--- src/rtl/fifo_sync_pro.sv ---
// Synchronous FIFO with count, almost/full/empty status, sticky error flags and flush.
// Show-ahead q (OUT_REG=0) or 1-cycle registered q (OUT_REG=1); writes refused at full, reads refused at empty.
module fifo_sync_pro #(
    parameter int DATA_WIDTH = 8,
    parameter int ADDR_WIDTH = 4,
    parameter bit OUT_REG    = 1'b0,
    parameter int AF_LEVEL   = (2**ADDR_WIDTH) - 2,
    parameter int AE_LEVEL   = 1
) (
    input  logic                  clk,
    input  logic                  rst,
    input  logic                  wr_req,
    input  logic [DATA_WIDTH-1:0] data,
    input  logic                  rd_req,
    input  logic                  flush,
    input  logic                  err_clr,
    output logic [DATA_WIDTH-1:0] q,
    output logic                  rd_valid,
    output logic [ADDR_WIDTH:0]   fifo_num,
    output logic                  rd_empty,
    output logic                  wr_full,
    output logic                  almost_empty,
    output logic                  almost_full,
    output logic                  overflow,
    output logic                  underflow
);

    localparam int                DEPTH   = 2**ADDR_WIDTH;
    localparam logic [31:0]       DEPTH_W = DEPTH;
    localparam logic [31:0]       AF_W    = AF_LEVEL;
    localparam logic [31:0]       AE_W    = AE_LEVEL;
    localparam logic [ADDR_WIDTH:0] DEPTH_C = DEPTH_W[ADDR_WIDTH:0];
    localparam logic [ADDR_WIDTH:0] AF_C    = AF_W[ADDR_WIDTH:0];
    localparam logic [ADDR_WIDTH:0] AE_C    = AE_W[ADDR_WIDTH:0];
    localparam logic [ADDR_WIDTH:0] CNT_ONE = {{ADDR_WIDTH{1'b0}}, 1'b1};

    logic [DATA_WIDTH-1:0] mem [DEPTH];
    logic [ADDR_WIDTH-1:0] wr_addr;
    logic [ADDR_WIDTH-1:0] rd_addr;
    logic [ADDR_WIDTH-1:0] wr_addr_next;
    logic [ADDR_WIDTH-1:0] rd_addr_next;
    logic [ADDR_WIDTH:0]   num_next;
    logic                  wr_en;
    logic                  rd_en;
    logic                  ovf_set;
    logic                  unf_set;

    // Flush takes priority over both requests; flags come from the registered count.
    assign wr_en = wr_req & ~wr_full  & ~flush;
    assign rd_en = rd_req & ~rd_empty & ~flush;

    // A write colliding with an accepted pop at full is a planned drop, not an overflow.
    assign ovf_set = wr_req & wr_full  & ~rd_en & ~flush;
    assign unf_set = rd_req & rd_empty & ~flush;

    always_comb begin
        wr_addr_next = wr_addr;
        rd_addr_next = rd_addr;
        num_next     = fifo_num;
        if (flush) begin
            wr_addr_next = '0;
            rd_addr_next = '0;
            num_next     = '0;
        end else begin
            if (wr_en) begin
                wr_addr_next = wr_addr + 1'b1;
            end
            if (rd_en) begin
                rd_addr_next = rd_addr + 1'b1;
            end
            if (wr_en && !rd_en) begin
                num_next = fifo_num + CNT_ONE;
            end else if (rd_en && !wr_en) begin
                num_next = fifo_num - CNT_ONE;
            end
        end
    end

    always_ff @(posedge clk or posedge rst) begin
        if (rst) begin
            wr_addr      <= '0;
            rd_addr      <= '0;
            fifo_num     <= '0;
            rd_empty     <= 1'b1;
            wr_full      <= 1'b0;
            almost_empty <= 1'b1;
            almost_full  <= 1'b0;
        end else begin
            wr_addr      <= wr_addr_next;
            rd_addr      <= rd_addr_next;
            fifo_num     <= num_next;
            rd_empty     <= (num_next == '0);
            wr_full      <= (num_next == DEPTH_C);
            almost_empty <= (num_next <= AE_C);
            almost_full  <= (num_next >= AF_C);
        end
    end

    always_ff @(posedge clk or posedge rst) begin
        if (rst) begin
            overflow  <= 1'b0;
            underflow <= 1'b0;
        end else begin
            overflow  <= ovf_set | (overflow  & ~err_clr);
            underflow <= unf_set | (underflow & ~err_clr);
        end
    end

    // Storage is deliberately left out of reset.
    always_ff @(posedge clk) begin
        if (wr_en) begin
            mem[wr_addr] <= data;
        end
    end

    generate
        if (OUT_REG) begin : g_out_reg
            logic [DATA_WIDTH-1:0] q_r;
            logic                  rd_valid_r;

            always_ff @(posedge clk or posedge rst) begin
                if (rst) begin
                    q_r        <= '0;
                    rd_valid_r <= 1'b0;
                end else begin
                    rd_valid_r <= rd_en;
                    if (rd_en) begin
                        q_r <= mem[rd_addr];
                    end
                end
            end

            assign q        = q_r;
            assign rd_valid = rd_valid_r;
        end else begin : g_out_comb
            assign q        = mem[rd_addr];
            assign rd_valid = rd_en;
        end
    endgenerate

endmodule
--- config.mk ---
export PLATFORM = ihp-sg13g2
export DESIGN_NAME = fifo_sync_pro
export DESIGN_NICKNAME = d
export VERILOG_FILES = /design/src/rtl/fifo_sync_pro.sv
export SDC_FILE = /design/constraint.sdc
export NUM_CORES = 1
export LEC_CHECK = 0
export BUFFER_PORTS_ARGS = -buffer_cell sg13g2_buf_2
export CAP_MARGIN = 20
export CORE_UTILIZATION = 65
export CTS_CLUSTER_DIAMETER = 100
export DETAILED_ROUTE_END_ITERATION = 8
export PLACE_DENSITY = 0.95
export SLEW_MARGIN = 20
export SYNTH_ARGS = -nofsm -noshare
export SYNTH_HDL_FRONTEND = slang
export SYNTH_SLANG_ARGS = --single-unit
--- constraint.sdc ---
create_clock -name clk -period 2.2 [get_ports clk]
set_input_delay 0.22 -clock clk [delete_from_list [all_inputs] [get_ports clk]]
set_output_delay 0.22 -clock clk [all_outputs]
set_load 0.05 [all_outputs]
# Yosys cells after proc, flatten, opt, wreduce, memory -nomap -nowiden
# Memories as Yosys holds them, arrays and structs flattened.
# Cells that the tools add are included.
# classes
add_sub_neg	4
magnitude_cmp	2
n_eq_ne	1
muxes	9
bitwise	18
n_reduce_logical	7
# op_table
cell	count
4-bit two-way mux	4
5-bit two-way mux	3
1-bit bitwise AND	11
4-bit by 1-bit adder with 4-bit output, second input constant	2
5-bit by 1-bit adder with 5-bit output, second input constant	1
5-bit == test, second input constant	1
5-bit by 4-bit >= comparator with 1-bit output, second input constant	1
5-bit by 1-bit less-or-equal comparator with 1-bit output, second input constant	1
5-bit logical NOT	1
1-bit inverter	5
5-bit by 1-bit subtractor with 5-bit output, second input constant	1
2-bit nonzero test	2
1-bit logical AND	2
1-bit logical NOT	2
1-bit two-way mux	2
1-bit bitwise OR	2
# word_totals
ff_bits	19
mem_bits_rw	128
input_bits	14
output_inout_bits	20
memories	1
# memory_table
name	depth	width	rd	rd_clocked_by_memory_dff	wr	line	source
mem	16	8	1	0	1	37	logic [DATA_WIDTH-1:0] mem [DEPTH];

# Longest topological paths before layout
# Gate-level depths: netlist of the first run.
# logic_depth
ltp_word	9
depth_mapped	8

# Worst setup path after synthesis of the first run
# No wires, ideal clock.
# synth_timing
path_type	reg2out
startpoint	reg rd_addr[0]
endpoint	out q[0]
arrival_ns	1.266
required_ns	1.980
slack_ns	0.714
stages_incl_launch_ff	6
cell_sequence	dfrbpq_1 -> buf_2 -> buf_2 -> mux4_1 -> a21oi_1 -> o21ai_1
# synth_between
elab_chain_len	1
# synth_lines
element	line	source
start, declared	39	logic [ADDR_WIDTH-1:0] rd_addr;
start signal, assigned	90	rd_addr <= rd_addr_next;
memory 16 x 8 bit	-	
end, declared	17	output logic [DATA_WIDTH-1:0] q,
# No other way between the ends.

# Worst setup path in the final report of the first run
# layout_timing
startpoint	reg rd_addr[0]
endpoint	out q[6]
# Same word-level chain as after synthesis.

==> results of run 1 <==
## metal layers
layer | global-route usage | routed length [um] | vias to the layer above
Metal1 | - | - | 2198
Metal2 | 0.309 | 13700 | 2256
Metal3 | 0.149 | 9200 | 151
Metal4 | 0.00284 | 1190 | 2
Metal5 | 0 | 21 | -
## cell type report
cell class                 count  area [um2]
clock buffer                  49        1500
tie                          128         929
timing repair buffer          83         684
fill                         566        3610
clock inverter                13        70.8
sequential                   147        7200
inverter                       9        49.0
multi-input combinational    277        4830
## cells in the mapped netlist (2+ instances only)
| master | n | area (um2) |
|---|---|---|
| sg13g2_buf_1 | 32 | 232 |
| sg13g2_nand4_1 | 2 | 21.8 |
| sg13g2_nand2b_1 | 3 | 27.2 |
| sg13g2_nand3b_1 | 2 | 25.4 |
| sg13g2_xnor2_1 | 6 | 87.1 |
| sg13g2_buf_8 | 3 | 70.8 |
| sg13g2_xor2_1 | 5 | 72.6 |
| sg13g2_dfrbpq_1 | 147 | 7200 |
| sg13g2_inv_1 | 9 | 49.0 |
| sg13g2_nor2b_1 | 13 | 118 |
| sg13g2_a21oi_1 | 5 | 45.4 |
| sg13g2_o21ai_1 | 8 | 72.6 |
| sg13g2_nand2_1 | 20 | 145 |
| sg13g2_buf_2 | 17 | 154 |
| sg13g2_nor2_1 | 16 | 116 |
| sg13g2_nor4_1 | 3 | 32.7 |
| sg13g2_nor3_1 | 5 | 45.4 |
| sg13g2_nand3_1 | 8 | 72.6 |
| sg13g2_mux4_1 | 36 | 1370 |
| sg13g2_nor4_2 | 2 | 43.5 |
| sg13g2_mux2_1 | 133 | 2410 |
| sg13g2_a22oi_1 | 2 | 21.7 |
| sg13g2_and2_1 | 3 | 27.2 |
## worst max path at each step
stage	end	slack, ns	depth (start not counted)
finish	q[6]	0.21	6
floorplan	q[0]	0.71	5
global route	q[7]	0.11	7
CTS	q[7]	0.19	7
global placement	mem[11][3]$_DFFE_PP_	0.61	6
detailed placement	mem[11][5]$_DFFE_PP_	0.55	6
## worst reg2reg max path: stages, from the launching register on
cell	delay [ns]
sg13g2_dfrbpq_1	0.21
sg13g2_nand2b_2	0.18
sg13g2_nor4_1	0.34
sg13g2_nand3_1	0.32
sg13g2_buf_1	0.27
sg13g2_mux2_1	0.20
## kinds of logic (layout without fill, tap and decap cells)
group	Yosys count	after routing
compound gates	16	16
xor+xnor	11	11
buf+inv	62	154
flops	147	147
mux	170	170
other cells	1	128
simple gates	80	80
## metrics by stage
stage	setup slack [ns]	hold slack [ns]	cell area (um2)
3_5_place_dp	0.546	0.302	13700
6_report	0.214	0.0214	15300
3_3_place_gp	0.614	0.277	13700
4_1_cts	0.194	0.00393	15300
2_1_floorplan	0.714	0.281	13500
5_1_grt	0.109	0.00388	15300
## power groups by stage
stage	clock network (uW)	registers [uW]	logic [uW]
6_report	3130	4180	1220
5_1_grt	3270	4210	1290
4_1_cts	3140	4180	1220
3_5_place_dp	0	4210	1190
3_3_place_gp	0	4180	1150
2_1_floorplan	0	4200	936
## flip-flops by register name (all words and copies together), names as in the netlist
signal        cells
mem             128
almost_empty      1
rd_empty          1
almost_full       1
rd_addr           4
wr_full           1
fifo_num          5
underflow         1
overflow          1
wr_addr           4
==> parameters.txt, run 1 <==
Parameter                              Value

Clock tree
  Clock latency at the later pin of the worst-skew pair ... 0.37 ns
  Number of buffers created by CTS ... 49
  Root Buffer Master ... sg13g2_buf_8
  Clock tree from TritonCTS ... built
  Clock buffer depth ... 3
  Post_cts resized ... 0
  Post-CTS repair timing setup buffer count ... 0
  CTS clk-pin slew, worst paths ... 0.02 ns
  Deepest level of the CTS H-tree ... 5
  Number of hold-repair buffers added at the cts stage ... 0
  TritonCTS sink count ... 147

Synth
  Avg Cell Area, Syn ... 25.8 um2
  Xor-xnor portion of the synthesized cell area ... 0.0127
  Gate count after technology mapping ... 487
  Number of synthesis warnings ... 1
  Share of the synthesized area in compound gates (AO/OA/AOI/OAI) ... 0.0123
  Sequential area share after synthesis ... 0.573
  Share of cell area taken by muxes after synthesis ... 0.303
  Commonest register cell after synthesis ... sg13g2_dfrbpq_1
  Main combinational cell family by area after synthesis ... multiplexers
  Post-synth design cell area ... 12600 um2
  Count of different cell masters after synthesis ... 30
  Post-synthesis share of cell area spent on and, or, nand and nor gates ... 0.0568
  Yosys reg bits ... 147

Floorplan
  Die outline area ... 30300 um2
  Row Count ... 36
  Initial cell density of the core ... 0.665
  Core Box Area ... 18900 um2
  Ports placed on the boundary ... 34
  Well Taps ... 0
  Chip height ... 174 um
  Die X-Extent ... 174 um

STA
  Final min period ... 1.99 ns
  Worst-Margin Slew ... 0.497 ns
  TNS Setup ... 0 ns
  Worst slew margin relative to its limit ... 0.802
  Upper clock frequency limit ... 0.504 GHz
  Final Skew ... 0.00621 ns
  Number of max-fanout violations in the final report ... 1
  Final-report setup violation count ... 0
  Final hold violation count ... 0
  Fraction of the cycle the final worst path needs ... 0.903
  Unrepaired setup endpoints after global routing ... false
  Final Max Slew Viols ... 0

Power
  Total power draw ... 8540 uW
  NetSw ... 1690 uW
  Share of power burned in registers ... 0.490
  Areal power density over the cells ... 559 nW/um2
  Switching Share ... 0.198
  Logic gate share of total power ... 0.143
  Maximum resistive drop on vdd ... 6210 uV
  Lkg Pwr ... 0.361 uW
  Clock Power Share ... 0.367
  Total internal power ... 6850 uW

Finish
  Most frequent cells in the layout ... sg13g2_dfrbpq_1 (147), sg13g2_mux2_1 (133), sg13g2_tiehi (128), sg13g2_buf_1 (46)
  Antenna fix cells ... 0
  Fin cells ... 706
  Leading cell type in the layout, fill and taps excluded ... sg13g2_dfrbpq_1
  Count of nets after finishing ... 709
  Area growth from synthesis to layout ... 21.6%
  Post-route core utilization ... 0.809
  Ratio of cells with drive above 1 in the final layout ... 0.130

Drt
  Vias ... 4607
  DRT antenna net count ... 0
  DRC viols ... 0
  Length of the first detailed-routing pass in iterations ... 4
  WL/cell ... 34.2 um
  DR iter-0 viols ... 294
  Final wirelength ... 24100 um
  Ratio of routed vias to standard cells ... 6.53

Min path
  End of the worst hold path ... overflow$_DFF_PP0_
  Hold path start ... err_clr
  Path type of the worst min-delay path ... input pin to flop
  Number of cells on the worst hold path ... 2

GRT
  Vias in the first global route ... 4970
  Total routing usage reported by global routing ... 0.110
  Grt ovf ... 0
  Pin count of the biggest net entering global routing ... 17
  Initial antenna violation count ... 0
  Global-route wire length before repair ... 37700 um

Run status
  Result of the run ... finished with violations
  Violations in the final reports ... max-fanout violations

Worst setup path
  CP Buf/Inv Count ... 2
  Worst Reg-to-Reg Cells ... 5
  Peak fanout along the critical path ... 8
  Worst-path cell chain ... buf_1 -> mux4_1 -> mux2_1 -> nand2_1 -> o21ai_1 -> buf_2
  Worst R2R Setup Slack ... 0.55 ns
  Destination of the worst register-to-register timing path ... mem[11][5]$_DFFE_PP_
  Library cell contributing the largest single delay on the critical path ... sg13g2_buf_1
  RR Startpoint ... wr_full$_DFF_PP0_
  Start point of the critical path ... rd_addr[0]$_DFFE_PP0P_
  Arr. time, crit path ... 1.77 ns
  Critical Path Max Stage Delay ... 0.37 ns
  Gate family responsible for the most delay along the worst path ... buffers and inverters
  Kind of critical path ... flop to output pin
  Crit. End Element ... output pin
  Required time of the critical path ... 1.98 ns
  Crit start category ... flop

Placed design
  Count of buffers from port buffering ... 33
  HPWL reported at the end of detailed placement ... 15700 um
  Inst Count DP ... 644
  Routability cong. ... 0.463

Job
  Number of violations of the max-capacitance limit ... 0
(Power assumes the default switching activity.)
==> inputs of run 2 (changes only) <==
Settings changed: ABC_AREA set to 1, CORE_UTILIZATION 65 to 45, PLACE_DENSITY 0.95 to 0.74.
==> run 2 against run 1 <==
Against the previous run:
- the run still ends with max-fanout violations unresolved
- total power up 0.68%
- worst setup slack worse by 0.0056 ns
- synthesized area up 3.7%
- first-iteration DRC count up 24%
- critical path type unchanged
- largest cell class unchanged
- largest power group unchanged
- highest routed layer unchanged
==> parameters.txt, run 2 <==
Parameter                              Value

Run status
  Result of the run ... finished with violations
  Violations in the final reports ... max-fanout violations

STA
  Fraction of the cycle the final worst path needs ... 0.905
  Number of max-fanout violations in the final report ... 1
  Upper clock frequency limit ... 0.502 GHz
  Worst-Margin Slew ... 0.435 ns
  Unrepaired setup endpoints after global routing ... false
  Final Hold Slack ... 0.0343 ns
  Final Max Slew Viols ... 0
  Final hold violation count ... 0
  Worst slew margin relative to its limit ... 0.827
  Final-report setup violation count ... 0
  Final Skew ... 0.00872 ns
  Final min period ... 1.99 ns
  TNS Setup ... 0 ns

Placed design
  HPWL reported at the end of detailed placement ... 18100 um
  Routability cong. ... 0.451
  Total cell area at the placement stage ... 14000 um2
  Count of buffers from port buffering ... 33

Drt
  Final wirelength ... 24600 um
  Routed wire length on Metal3 ... 10600 um
  Metal4 routed wirelength ... 897 um
  Ratio of routed vias to standard cells ... 5.71
  Length of the first detailed-routing pass in iterations ... 4
  DR iter-0 viols ... 365
  Vias ... 5956
  DRC viols ... 0
  DRT antenna net count ... 0
  WL/cell ... 23.6 um
  Detailed-routing wirelength on Metal2 ... 13200 um

Clock tree
  Clock latency at the later pin of the worst-skew pair ... 0.37 ns
  Number of buffers created by CTS ... 49
  Root Buffer Master ... sg13g2_buf_8
  Post-CTS repair timing setup buffer count ... 0
  CTS clk-pin slew, worst paths ... 0.03 ns
  Clock buffer depth ... 3
  Deepest level of the CTS H-tree ... 5
  Clock tree from TritonCTS ... built
  TritonCTS sink count ... 147

Worst setup path
  Required time of the critical path ... 1.98 ns
  Arr. time, crit path ... 1.77 ns
  Kind of critical path ... flop to output pin
  Crit. End Element ... output pin
  Crit start category ... flop
  Peak fanout along the critical path ... 8

Finish
  Most frequent cells in the layout ... sg13g2_nand2_1 (171), sg13g2_dfrbpq_1 (147), sg13g2_o21ai_1 (146), sg13g2_tiehi (128)
  Largest regs ... mem (128), fifo_num (5)
  Top register by number of flip-flops ... mem
  Fill cells ... 1587
  Antenna fix cells ... 0
  Ratio of cells with drive above 1 in the final layout ... 0.0988
  Count of nets after finishing ... 1046
  Area growth from synthesis to layout ... 19.8%
  Number of flip-flops in the largest register ... 128
  Design Area, Final ... 15600 um2
  Leading cell type in the layout, fill and taps excluded ... sg13g2_nand2_1

GRT
  Vias in the first global route ... 5908
  Initial antenna violation count ... 0
  Total routing usage reported by global routing ... 0.0804
  Grt ovf ... 0
  Pin count of the biggest net entering global routing ... 17
  Global-route wire length before repair ... 39200 um

Power
  Lkg Pwr ... 0.870 uW
  Maximum resistive drop on vdd ... 8130 uV
  Total power draw ... 8600 uW
  Areal power density over the cells ... 551 nW/um2

Synth
  Most instantiated library cell after synthesis ... sg13g2_nand2_1
  Leading post-synthesis cells by instance count ... sg13g2_nand2_1 (171), sg13g2_dfrbpq_1 (147), sg13g2_o21ai_1 (146)
  Largest area contributor in the netlist ... sg13g2_dfrbpq_1
  Gate count after technology mapping ... 802
  Avg Cell Area, Syn ... 16.2 um2
  Commonest register cell after synthesis ... sg13g2_dfrbpq_1
  Number of synthesis warnings ... 1
  Post-synth design cell area ... 13000 um2
  Top-area cell type share of the netlist area ... 0.553
  Yosys reg bits ... 147
  Sequential area share after synthesis ... 0.553
  Most area-consuming cells after synthesis ... sg13g2_dfrbpq_1 (55%), sg13g2_o21ai_1 (10%), sg13g2_nand2_1 (9.5%)
  Count of different cell masters after synthesis ... 25

Floorplan
  Core Box Area ... 28200 um2
  Chip height ... 205 um
  Ports placed on the boundary ... 34
  Die X-Extent ... 205 um
  Well Taps ... 0
  Row Count ... 44
  Initial cell density of the core ... 0.462
  Die outline area ... 42100 um2

Min path
  Path type of the worst min-delay path ... input pin to flop

Job
  Number of violations of the max-capacitance limit ... 0
run 2: cell types whose count changed after synthesis, moves of 16 or more:
cell	before	now
sg13g2_buf_4	1	17
sg13g2_inv_1	9	42
sg13g2_nand2b_1	3	50
sg13g2_o21ai_1	8	146
sg13g2_nand3_1	8	82
sg13g2_a21oi_1	5	34
sg13g2_mux4_1	36	0
sg13g2_nand2_1	20	171
sg13g2_mux2_1	133	0
run 2: cell type report:
class / instances / area, um2 / area share
clock buffer: 49 / 1500 / 0.0965
clock inverter: 13 / 70.8 / 0.00454
inverter: 46 / 265 / 0.0170
multi-input combinational: 544 / 4710 / 0.302
sequential: 147 / 7200 / 0.462
tie: 128 / 929 / 0.0596
timing repair buffer: 116 / 911 / 0.0584
run 2: per-stage QoR:
step	instances	util	worst slack, ns
6_report	1043	0.553	0.209
5_1_grt	1043	0.553	0.0203
4_1_cts	1043	0.553	0.0664
3_5_place_dp	980	0.497	0.475
3_3_place_gp	980	0.497	0.528
2_1_floorplan	929	-	0.937
run 2: repair_timing:
action / CTS / global route
hold endpoints to repair: 2 / 0
hold buffers: 1 / 0
gates resized for setup: 0 / 1
setup endpoints to repair: 0 / 4
run 2: report_power, final:
group | switching, uW | internal [uW] | total (uW)
registers | 150 | 4200 | 4350
logic | 720 | 392 | 1110
clock network | 962 | 2170 | 3130
total | 1830 | 6760 | 8600
run 2: path summary, 6_finish.rpt:
check | from | end | slack (ns) | depth (start not counted)
max reg2reg | wr_full$_DFF_PP0_ | mem[3][0]$_DFFE_PP_ | 0.72 | 6
min | rd_req | underflow$_DFF_PP0_ | 0.03 | 3
max in group asynchronous | rst | rd_addr[3]$_DFFE_PP0P_ | 1.71 | 3
min in group asynchronous | rst | fifo_num[2]$_DFF_PP0_ | 0.15 | 2
max | rd_addr[0]$_DFFE_PP0P_ | q[7] | 0.21 | 9
min reg2reg | mem[1][3]$_DFFE_PP_ | mem[1][3]$_DFFE_PP_ | 0.29 | 2
run 2: kinds of logic (layout without fill, tap and decap cells):
kind of cell / count (synthesis) / count (layout) / synth area share
flops: 147 / 147 / 0.553
simple gates: 345 / 345 / 0.218
buf+inv: 110 / 224 / 0.0847
compound gates: 199 / 199 / 0.144
other cells: 1 / 128 / 0.000557
run 2: worst max-delay path: stages, from the launching register on:
cell and delay [ns]:
sg13g2_dfrbpq_1 0.21, sg13g2_buf_1 0.17, sg13g2_nor2_2 0.18, sg13g2_buf_1 0.20, sg13g2_buf_1 0.19, sg13g2_a21oi_1 0.09
sg13g2_nand3_1 0.06, sg13g2_nand3_1 0.10, sg13g2_nand2_1 0.06, sg13g2_buf_2 0.15
run 2: metal layers:
metal,vias to the layer above,part of all wire,track usage
Metal5,-,0.000081,0
Metal4,4,0.036,0.00307
Metal3,135,0.43,0.125
Metal2,2682,0.53,0.203
Metal1,3135,-,-
